[config.mk]
export PLATFORM = ihp-sg13g2
export DESIGN_NAME = control_sequencer_flat
export DESIGN_NICKNAME = d
export VERILOG_FILES = /design/src/rtl/control_sequencer_if.sv /design/src/rtl/control_sequencer.sv /design/src/flat_wrapper.sv
export SDC_FILE = /design/constraint.sdc
export NUM_CORES = 1
export LEC_CHECK = 0
export ABC_AREA = 1
export BUFFER_PORTS_ARGS = -buffer_cell sg13g2_buf_2
export CAP_MARGIN = 10
export CORE_MARGIN = 35
export CORE_UTILIZATION = 40
export CTS_CLUSTER_DIAMETER = 100
export DETAILED_ROUTE_END_ITERATION = 12
export PLACE_DENSITY = 0.71
export SKIP_CTS_REPAIR_TIMING = 1
export SYNTH_ARGS = -nofsm -noshare
export SYNTH_HDL_FRONTEND = slang
export SYNTH_SLANG_ARGS = --single-unit
[constraint.sdc]
create_clock -name clk -period 1.9 [get_ports clk]
set_input_delay 0.19 -clock clk [delete_from_list [all_inputs] [get_ports clk]]
set_output_delay 0.19 -clock clk [all_outputs]
set_load 0.02 [all_outputs]
[src/rtl/control_sequencer_if.sv]
// Program-memory fetch handshake between the instruction memory and the sequencer.
interface control_sequencer_if #(
   parameter int WORD_W = 16
);
   logic [WORD_W-1:0] mem_rdata;
   logic              mem_ready;

   modport master (output mem_rdata, output mem_ready);
   modport slave  (input  mem_rdata, input  mem_ready);
endinterface

[src/rtl/control_sequencer.sv]
// Upstream control stage: fetch/exec1/exec2 FSM, instruction register,
// condition flags fed from the accumulator, and a retired-instruction counter.
module control_sequencer #(
   parameter int WORD_W = 16
) (
   input  logic              clk,
   input  logic              rst_n,
   control_sequencer_if.slave mem_if,
   input  logic              run_i,
   input  logic [WORD_W-1:0] acc_i,
   input  logic              acc_load_i,
   output logic [2:0]        state_o,
   output logic [3:0]        inst_o,
   output logic [11:0]       operand_o,
   output logic              eq_bar_o,
   output logic              mi_o,
   output logic              skip_o,
   output logic              halted_o,
   output logic [15:0]       retired_o
);

   localparam logic [3:0] OP_LDA = 4'b0000;
   localparam logic [3:0] OP_ADD = 4'b0010;
   localparam logic [3:0] OP_SUB = 4'b0011;
   localparam logic [3:0] OP_STP = 4'b0111;

   typedef enum logic [2:0] {
      S_IDLE  = 3'd0,
      S_FETCH = 3'd1,
      S_EXEC1 = 3'd2,
      S_EXEC2 = 3'd3,
      S_HALT  = 3'd4
   } state_e;

   state_e            state_q, state_d;
   logic [WORD_W-1:0] ir_q, ir_d;
   logic [15:0]       retired_q, retired_d;
   logic              eq_bar_q, mi_q, flag_pending_q;
   logic              fetch_done, retire;
   logic [3:0]        opcode;

   assign opcode     = ir_q[WORD_W-1 -: 4];
   assign fetch_done = (state_q == S_FETCH) && mem_if.mem_ready;

   // State register
   always_ff @(posedge clk or negedge rst_n) begin
      if (!rst_n) state_q <= S_IDLE;
      else        state_q <= state_d;
   end

   // Next-state logic; run only matters in IDLE and HALT, so an instruction always completes
   always_comb begin
      state_d = state_q;
      retire  = 1'b0;
      case (state_q)
         S_IDLE:  if (run_i) state_d = S_FETCH;
         S_FETCH: if (mem_if.mem_ready) state_d = S_EXEC1;
         S_EXEC1: begin
            retire = 1'b1;
            if (opcode == OP_LDA || opcode == OP_ADD || opcode == OP_SUB) begin
               state_d = S_EXEC2;
               retire  = 1'b0;
            end else if (opcode == OP_STP) begin
               state_d = S_HALT;
            end else begin
               state_d = S_FETCH;
            end
         end
         S_EXEC2: begin
            state_d = S_FETCH;
            retire  = 1'b1;
         end
         S_HALT:  if (!run_i) state_d = S_IDLE;
         default: state_d = S_IDLE;
      endcase
   end

   // Decoder-facing outputs decoded from the current state
   always_comb begin
      state_o  = 3'b000;
      halted_o = 1'b0;
      case (state_q)
         S_FETCH: state_o  = 3'b001;
         S_EXEC1: state_o  = 3'b010;
         S_EXEC2: state_o  = 3'b100;
         S_HALT:  halted_o = 1'b1;
         default: state_o  = 3'b000;
      endcase
      skip_o = fetch_done;
   end

   assign ir_d      = fetch_done ? mem_if.mem_rdata : ir_q;
   assign retired_d = retired_q + 16'd1;

   // Instruction register: loads only on a completed fetch
   always_ff @(posedge clk or negedge rst_n) begin
      if (!rst_n) ir_q <= '0;
      else        ir_q <= ir_d;
   end

   // Retired counter: written only on completion so it wraps naturally at 0xFFFF
   always_ff @(posedge clk or negedge rst_n) begin
      if (!rst_n)      retired_q <= '0;
      else if (retire) retired_q <= retired_d;
   end

   // Flags trail an accumulator load by one edge, when the new acc value is stable;
   // a load coinciding with a capture re-arms the pending bit for the newer value
   always_ff @(posedge clk or negedge rst_n) begin
      if (!rst_n) begin
         flag_pending_q <= 1'b0;
         eq_bar_q       <= 1'b0;
         mi_q           <= 1'b0;
      end else begin
         flag_pending_q <= acc_load_i;
         if (flag_pending_q) begin
            eq_bar_q <= |acc_i;
            mi_q     <= acc_i[WORD_W-1];
         end
      end
   end

   assign inst_o    = opcode;
   assign operand_o = ir_q[11:0];
   assign eq_bar_o  = eq_bar_q;
   assign mi_o      = mi_q;
   assign retired_o = retired_q;

endmodule

[src/flat_wrapper.sv]
// flat-port wrapper written by rule: the top's interface ports become plain ports
module control_sequencer_flat 
#(
   parameter int WORD_W = 16
)
  (clk, rst_n, run_i, acc_i, acc_load_i, state_o, inst_o, operand_o, eq_bar_o, mi_o, skip_o, halted_o, retired_o, mem_if_mem_rdata, mem_if_mem_ready);
  control_sequencer_if #(.WORD_W(WORD_W)) mem_if_i ();
  input  logic clk;
  input  logic rst_n;
  input  logic run_i;
  input  logic [WORD_W-1:0] acc_i;
  input  logic acc_load_i;
  output logic [2:0] state_o;
  output logic [3:0] inst_o;
  output logic [11:0] operand_o;
  output logic eq_bar_o;
  output logic mi_o;
  output logic skip_o;
  output logic halted_o;
  output logic [15:0] retired_o;
  input wire logic [$bits(mem_if_i.mem_rdata)-1:0] mem_if_mem_rdata;
  input wire logic [$bits(mem_if_i.mem_ready)-1:0] mem_if_mem_ready;
  assign mem_if_i.mem_rdata = mem_if_mem_rdata;
  assign mem_if_i.mem_ready = mem_if_mem_ready;
  control_sequencer #(.WORD_W(WORD_W)) u_core (.clk(clk), .rst_n(rst_n), .mem_if(mem_if_i), .run_i(run_i), .acc_i(acc_i), .acc_load_i(acc_load_i), .state_o(state_o), .inst_o(inst_o), .operand_o(operand_o), .eq_bar_o(eq_bar_o), .mi_o(mi_o), .skip_o(skip_o), .halted_o(halted_o), .retired_o(retired_o));
endmodule
[ihp-sg13g2_excerpts/config.mk]
# From ihp-sg13g2/config.mk (excerpt)
# The design's config.mk overrides what is set with ?=.
export DONT_USE_CELLS += \
sg13g2_lgcp_1 \
sg13g2_sighold \
sg13g2_slgcp_1 \
sg13g2_dfrbp_2
export MIN_ROUTING_LAYER    ?= Metal2
export MAX_ROUTING_LAYER    ?= Metal5
[ihp-sg13g2_excerpts/tech.lef]
# From ihp-sg13g2/lef/sg13g2_tech.lef (excerpt)
LAYER Metal2
  TYPE ROUTING ;
  DIRECTION VERTICAL ;
  PITCH 0.48 ;
  WIDTH 0.20 ;
END Metal2
LAYER Metal3
  TYPE ROUTING ;
  DIRECTION HORIZONTAL ;
  PITCH 0.42 ;
  WIDTH 0.20 ;
END Metal3
LAYER Metal4
  TYPE ROUTING ;
  DIRECTION VERTICAL ;
  PITCH 0.48 ;
  WIDTH 0.20 ;
END Metal4
LAYER Metal5
  TYPE ROUTING ;
  DIRECTION HORIZONTAL ;
  PITCH 0.42 ;
  WIDTH 0.20 ;
END Metal5
# From ihp-sg13g2/lef/sg13g2_stdcell.lef (excerpt)
SITE CoreSite
  CLASS CORE ;
  SIZE 0.48 BY 3.78 ;
END CoreSite
[ihp-sg13g2_excerpts/setRC.tcl]
# From ihp-sg13g2/setRC.tcl (excerpt)
# kohm/um and pF/um, for estimates until the routed wires are extracted.
set_layer_rc -layer Metal2 -resistance 2.53519E-03 -capacitance 1.69121E-04
set_layer_rc -layer Metal3 -resistance 1.54329E-03 -capacitance 1.82832E-04
set_layer_rc -layer Metal4 -resistance 6.31424E-04 -capacitance 1.66454E-04
set_layer_rc -layer Metal5 -resistance 6.84051E-04 -capacitance 8.57431E-05
set_wire_rc -signal -resistance 2.07259E-03 -capacitance 1.73072E-04
set_wire_rc -clock -resistance 2.48603E-03 -capacitance 1.44812E-04
[ihp-sg13g2_excerpts/cells.lib]
/* Parts of the Liberty data used for synthesis and timing (excerpt, values as in the source). It
   holds, for a selection of cell families, the type with the most instances after synthesis. It
   also covers part of the worst setup path after synthesis. Some of that path's arcs have their
   delay table, in full. Further tables are examples, with their first few index points only. Other
   cells, attributes and tables are omitted. */
/* ihp-sg13g2/lib/sg13g2_stdcell_typ_1p20V_25C.lib */
library (sg13g2_stdcell_typ_1p20V_25C) {
  delay_model : table_lookup;
  capacitive_load_unit (1,pf);
  leakage_power_unit : "1pW";
  time_unit : "1ns";
  voltage_unit : "1V";
  input_threshold_pct_fall : 50;
  input_threshold_pct_rise : 50;
  nom_temperature : 25;
  nom_voltage : 1.2;
  output_threshold_pct_fall : 50;
  output_threshold_pct_rise : 50;
  slew_lower_threshold_pct_fall : 20;
  slew_lower_threshold_pct_rise : 20;
  slew_upper_threshold_pct_fall : 80;
  slew_upper_threshold_pct_rise : 80;
  operating_conditions (sg13g2_stdcell_typ_1p20V_25C) {
    process : 1;
    temperature : 25;
    voltage : 1.2;
  }
  lu_table_template (TIMING_DELAY_7x7ds1) {
    variable_1 : input_net_transition;
    variable_2 : total_output_net_capacitance;
  }
  power_lut_template (passive_POWER_7x1ds1) {
    variable_1 : input_transition_time;
  }
  cell (sg13g2_dfrbpq_1) {
    area : 48.9888;
    cell_leakage_power : 510.516;
    pin (Q) {
      direction : "output";
      function : "IQ";
      timing () {
        related_pin : "CLK";
        timing_sense : non_unate;
        timing_type : rising_edge;
        cell_rise (TIMING_DELAY_7x7ds1) {
          index_1 ("0.0186, 0.0966, 0.174, 0.3294, 0.6408, 1.263, 2.5074");
          index_2 ("0.001, 0.0234, 0.039, 0.0648, 0.108, 0.18, 0.3");
          values ( \
            "0.156312, 0.221556, 0.264872, 0.336742, 0.456284, 0.655461, 0.98727", \
            "0.193883, 0.259702, 0.303134, 0.374646, 0.494267, 0.693571, 1.02603", \
            "0.219552, 0.28525, 0.328671, 0.400172, 0.519756, 0.718981, 1.05283", \
            "0.258003, 0.323679, 0.367198, 0.438686, 0.558207, 0.75734, 1.0894", \
            "0.313349, 0.378983, 0.422406, 0.494019, 0.613563, 0.812697, 1.14462", \
            "0.389671, 0.455303, 0.498808, 0.570266, 0.689911, 0.889149, 1.22102", \
            "0.492522, 0.55849, 0.601935, 0.673454, 0.793027, 0.992345, 1.32417" \
          );
        }
      }
    }
    pin (CLK) {
      direction : "input";
      capacitance : 0.00276968;
      rise_capacitance : 0.00296935;
      fall_capacitance : 0.00253673;
      internal_power () {
        rise_power (passive_POWER_7x1ds1) {
          index_1 ("0.0186, 0.0966, 0.174");
          values ( \
            "0.0110468, 0.0106605, 0.0106869" \
          );
        }
      }
    }
    pin (D) {
      direction : "input";
      capacitance : 0.00141962;
      rise_capacitance : 0.00140953;
      fall_capacitance : 0.00142972;
    }
    pin (RESET_B) {
      direction : "input";
      capacitance : 0.00508666;
      rise_capacitance : 0.00509659;
      fall_capacitance : 0.00507838;
    }
    ff (IQ,IQN) {
      clear : "RESET_B'";
      clocked_on : "CLK";
      next_state : "D";
    }
  }
  cell (sg13g2_inv_1) {
    area : 5.4432;
    cell_leakage_power : 63.0032;
    pin (Y) {
      direction : "output";
      function : "!(A)";
      timing () {
        related_pin : "A";
        timing_sense : negative_unate;
        timing_type : combinational;
        cell_rise (TIMING_DELAY_7x7ds1) {
          index_1 ("0.0186, 0.0966, 0.174, 0.3294, 0.6408, 1.263, 2.5074");
          index_2 ("0.001, 0.0234, 0.039, 0.0648, 0.108, 0.18, 0.3");
          values ( \
            "0.0205647, 0.0848969, 0.128137, 0.199515, 0.318905, 0.518173, 0.849492", \
            "0.0398334, 0.127379, 0.172342, 0.243951, 0.363448, 0.563548, 0.894211", \
            "0.0494593, 0.16103, 0.211237, 0.285953, 0.405855, 0.604919, 0.93662", \
            "0.06145, 0.213087, 0.276414, 0.363301, 0.491278, 0.693125, 1.02497", \
            "0.0755205, 0.288689, 0.374069, 0.487653, 0.64212, 0.86334, 1.20383", \
            "0.0904964, 0.386189, 0.508826, 0.663145, 0.869187, 1.1435, 1.52963", \
            "0.103076, 0.507299, 0.680755, 0.904929, 1.19043, 1.56201, 2.05537" \
          );
        }
      }
    }
    pin (A) {
      direction : "input";
      capacitance : 0.00286745;
      rise_capacitance : 0.0029192;
      fall_capacitance : 0.00281571;
    }
  }
  cell (sg13g2_mux2_1) {
    area : 18.144;
    cell_leakage_power : 246.339;
    pin (X) {
      direction : "output";
      function : "(!S*A0)+(S*A1)";
    }
    pin (A0) {
      direction : "input";
      capacitance : 0.00278055;
      rise_capacitance : 0.00282301;
      fall_capacitance : 0.00273808;
    }
    pin (A1) {
      direction : "input";
      capacitance : 0.00288461;
      rise_capacitance : 0.0029269;
      fall_capacitance : 0.00284232;
    }
    pin (S) {
      direction : "input";
      capacitance : 0.00505031;
      rise_capacitance : 0.00509659;
      fall_capacitance : 0.00500403;
    }
  }
  cell (sg13g2_nand2_1) {
    area : 7.2576;
    cell_leakage_power : 81.2456;
    pin (Y) {
      direction : "output";
      function : "!(A*B)";
      timing () {
        related_pin : "A";
        timing_sense : negative_unate;
        timing_type : combinational;
        cell_fall (TIMING_DELAY_7x7ds1) {
          index_1 ("0.0186, 0.0966, 0.174, 0.3294, 0.6408, 1.263, 2.5074");
          index_2 ("0.001, 0.0234, 0.039, 0.0648, 0.108, 0.18, 0.3");
          values ( \
            "0.0301493, 0.124142, 0.187883, 0.29313, 0.469409, 0.762919, 1.25192", \
            "0.0529312, 0.165599, 0.230177, 0.335584, 0.511926, 0.805905, 1.2946", \
            "0.0657727, 0.201198, 0.27019, 0.377409, 0.55381, 0.84744, 1.33675", \
            "0.083334, 0.257155, 0.338092, 0.455491, 0.636576, 0.930417, 1.41947", \
            "0.108238, 0.339725, 0.442995, 0.58445, 0.789091, 1.09727, 1.58804", \
            "0.142924, 0.458353, 0.594399, 0.778627, 1.03151, 1.38982, 1.91688", \
            "0.191579, 0.617376, 0.80621, 1.05328, 1.38733, 1.84044, 2.47157" \
          );
        }
      }
    }
    pin (A) {
      direction : "input";
      capacitance : 0.00288593;
      rise_capacitance : 0.00292764;
      fall_capacitance : 0.00284422;
    }
    pin (B) {
      direction : "input";
      capacitance : 0.00297812;
      rise_capacitance : 0.00309603;
      fall_capacitance : 0.0028602;
    }
  }
}
## Use of the excerpt's cells after synthesis

Cells by type:

| cell type | count | area (µm²) |
|---|---|---|
| dfrbpq_1 | 38 | 1861.6 |
| mux2_1 | 15 | 272.2 |
| inv_1 | 14 | 76.2 |
| nand2_1 | 11 | 79.8 |
| other types (19) | 68 | 722.1 |
| all cells | 146 | 3011.9 |

## Cell delays on the worst setup path before layout

No wires, ideal clock.

| launch | value |
|---|---|
| kind | register to output |
| launch clock arrival | 0.0000 ns |

Arc by arc:

| cell type | arc | edge in and out | input slew (ns) | fanout | load capacitance (pF) | cell delay (ns) |
|---|---|---|---|---|---|---|
| dfrbpq_1 | CLK -> Q | rise -> rise | 0.0000 | 4 | 0.0148 | 0.1876 |
| inv_1 | A -> Y | rise -> fall | 0.0703 | 2 | 0.0057 | 0.0475 |
| nor3_1 | C -> Y | fall -> rise | 0.0335 | 4 | 0.0290 | 0.3108 |
| nand2_1 | A -> Y | rise -> fall | 0.3913 | 2 | 0.0048 | 0.1198 |
| buf_1 | A -> X | fall -> fall | 0.0960 | 10 | 0.0354 | 0.1687 |
| inv_1 | A -> Y | fall -> rise | 0.1159 | 1 | 0.0200 | 0.1216 |

| at the end point | value |
|---|---|
| data arrival time | 0.9560 ns |
| data required time | 1.7100 ns |
| slack | 0.7540 ns |

==> metrics.txt <==
status=finished clean; share of Yosys cell area claimed by the top area cell type=61.8%; detailed-route wire length per cell=between 20 and 30 um; top_reg_cell synth=dfrbpq_1; routed wl Metal4=approximately 33 um; Reg2Reg Setup Slack=0.64 ns; RR Startpoint=u_core.state_q[1]; leakage power=between 200 and 250 nW; hold crit path type=input port to flip-flop; Worst-Skew Late Latency=between 0.2 and 0.25 ns; hpwl dp=approximately 6000 um; fin crit share=between 60% and 70%; hold path endpoint=u_core.flag_pending_q; peak supply drop=6.64 mV; Final Max Slew Viols=0; initial antenna violation count=0; fmax=768 MHz; routability cong.=approximately 0.58; number of core rows=22; GRT overflow=0; count leader, synth=dfrbpq_1; Slew @ Worst Pin=0.238 ns; All-Layer GR Usage=3.71%; final wirelength=roughly 7000 um; share of layout cells above drive strength 1=approximately two fifths; placed cell count=229; pwr/cell area=just under 700 nW/um2; CTS tree=done; worst setup path class=flip-flop to output port; setup TNS=0 ns; fin crit period=around 1.3 ns; number of nets with antenna violations after routing=0; port bufs=75; sequential element share of the synthesized area=61.8%; Vias per Instance=between 5 and 6; Worst R2R End=u_core.retired_o[5]; yosys warns=1; Post-Synthesis Cells=146; DRT Pass-1 Iters=4; vias in the first global route=~1300; Rel. slew slack=90.5%; # H-tree levels=3; Worst R2R Path Depth=9; CP Capture Type=output port; Worst Skew=0.00414 ns; syn_nets=approximately 180; Die Wd=between 150 and 200 um; Metal3 routed wirelength=just over 3000 um; first-pass GRT wire length=about 9400 um; worst hold start=acc_load_i; average size of a mapped cell=between 20 and 25 um2; Antenna diodes=0; Die ar.=about 25000 um2; leading area contributor after synthesis=dfrbpq_1; fin nets=277; most common library cells after synthesis=38 x dfrbpq_1, 15 x mux2_1, 14 x inv_1; DRT Metal2 WL=about 3700 um; Fin. Hold Viols=0; Critical Path Source Type=flip-flop; WP data required=1.71 ns; Min-Delay Path Depth=1; IO Count=76; CTS root buf=buf_4; Syn-to-layout area delta=29.2%; Synth Cell Area=3010 um2; count of cell types in the netlist=23; Post-Layout Cell Count=between 200 and 250; total CTS buffers=9; number of DRC markers in iteration 0=66; via count=roughly 1200; final setup fails=0; Initial Utilization=between 40% and 50%; DRC Markers=0; Tap Cells=0; max-fanout violation count=0; RSZ-0062 raised after global routing=false; maxcap violations=0; # clock sinks=38; Seq cells post-synth=38; Reg clk slew, reported paths=approximately 0.040 ns; Core Area=about 7200 um2; buffer depth of the longest clock path=2; Data arrival, critical path=roughly 1.1 ns; top cells by area, synth=dfrbpq_1 62%, mux2_1 9.0%, xnor2_1 4.3%; Worst Path Max Fanout=7; largest net degree at the start of global routing=9; die height=157 um
logic make-up after synthesis:
kind of cell | count (synthesis) | synth area share (%)
multiplexers | 15 | 9.04
buffers and inverters | 18 | 3.55
flip-flops | 38 | 61.8
XOR/XNOR | 13 | 6.27
AND/OR/NAND/NOR | 54 | 16.9
AO/OA/AOI/OAI | 8 | 2.41
per-layer routing:
| layer | share of wire, % | global-route usage (%) | up-vias |
|---|---|---|---|
| Metal1 | - | - | 706 |
| Metal2 | 55 | 8.96 | 521 |
| Metal3 | 45 | 6.17 | 4 |
| Metal4 | 0.48 | 0 | 0 |
| Metal5 | 0 | 0 | - |
critical path, stage by stage, from the launching register on:
cell	delay [ns]
dfrbpq_1	0.22
inv_1	0.05
nor3_1	0.20
nand2_1	0.25
inv_1	0.06
buf_2	0.11
area by class of cell:
type / instances / area, um2
fillers: 404 / 3290
multi-input cells: 90 / 1040
clock inverters: 2 / 10.9
flip-flops and latches: 38 / 1860
clock buffers: 9 / 131
inverters: 16 / 90.7
repair buffers: 85 / 753
layout by cell type, fill, tap and decap left out:
cell type,n
nor2b_2,3
dfrbpq_1,38
a21oi_1,6
mux2_1,15
inv_2,2
xor2_1,4
nor3_2,1
o21ai_1,2
buf_4,9
nor2_2,2
nor2b_1,3
nand2_2,5
nand2b_1,3
buf_2,75
nand4_1,4
nor2_1,6
inv_1,16
xnor2_1,9
buf_1,10
nand3b_1,1
nand3_1,5
nor3_1,5
nor4_1,5
nand2_1,11
worst max-delay path by stage:
| stage | startpoint | endpoint | depth (start not counted) |
|---|---|---|---|
| after global routing | u_core.state_q[0] | skip_o | 5 |
| after global placement | u_core.state_q[1] | u_core.retired_o[9] | 9 |
| after detailed placement | u_core.state_q[1] | u_core.retired_o[5] | 9 |
| after CTS | u_core.state_q[0] | skip_o | 5 |
| after floorplan | u_core.state_q[0] | skip_o | 5 |
| final | u_core.state_q[0] | skip_o | 5 |
through the flow:
stage | hold WS [ns] | worst slack (ns) | cell area (um2) | util (%) | power (mW)
final | 0.0586 | 0.598 | 3890 | 54.1 | 2.66
after CTS | 0.0479 | 0.558 | 3890 | 54.1 | 2.70
after detailed placement | 0.283 | 0.642 | 3750 | 52.2 | 2.35
after global placement | 0.282 | 0.681 | 3750 | 52.2 | 2.35
after floorplan | 0.222 | 0.754 | 3010 | - | 2.00
after global routing | 0.0369 | 0.431 | 3890 | 54.1 | 2.80
sequential cells by signal, indices dropped and copies added, names as in the netlist:
| register | count |
|---|---|
| u_core.mi_o | 1 |
| u_core.state_q | 3 |
| u_core.flag_pending_q | 1 |
| u_core.ir_q | 16 |
| u_core.eq_bar_o | 1 |
| u_core.retired_o | 16 |
where the power goes:
part | internal, mW | total [mW] | switching (mW)
combinational | 0.354 | 0.774 | 0.420
clock | 0.176 | 0.345 | 0.169
sequential | 1.43 | 1.54 | 0.112
total | 1.96 | 2.66 | 0.701
(Power assumes the default switching activity.)
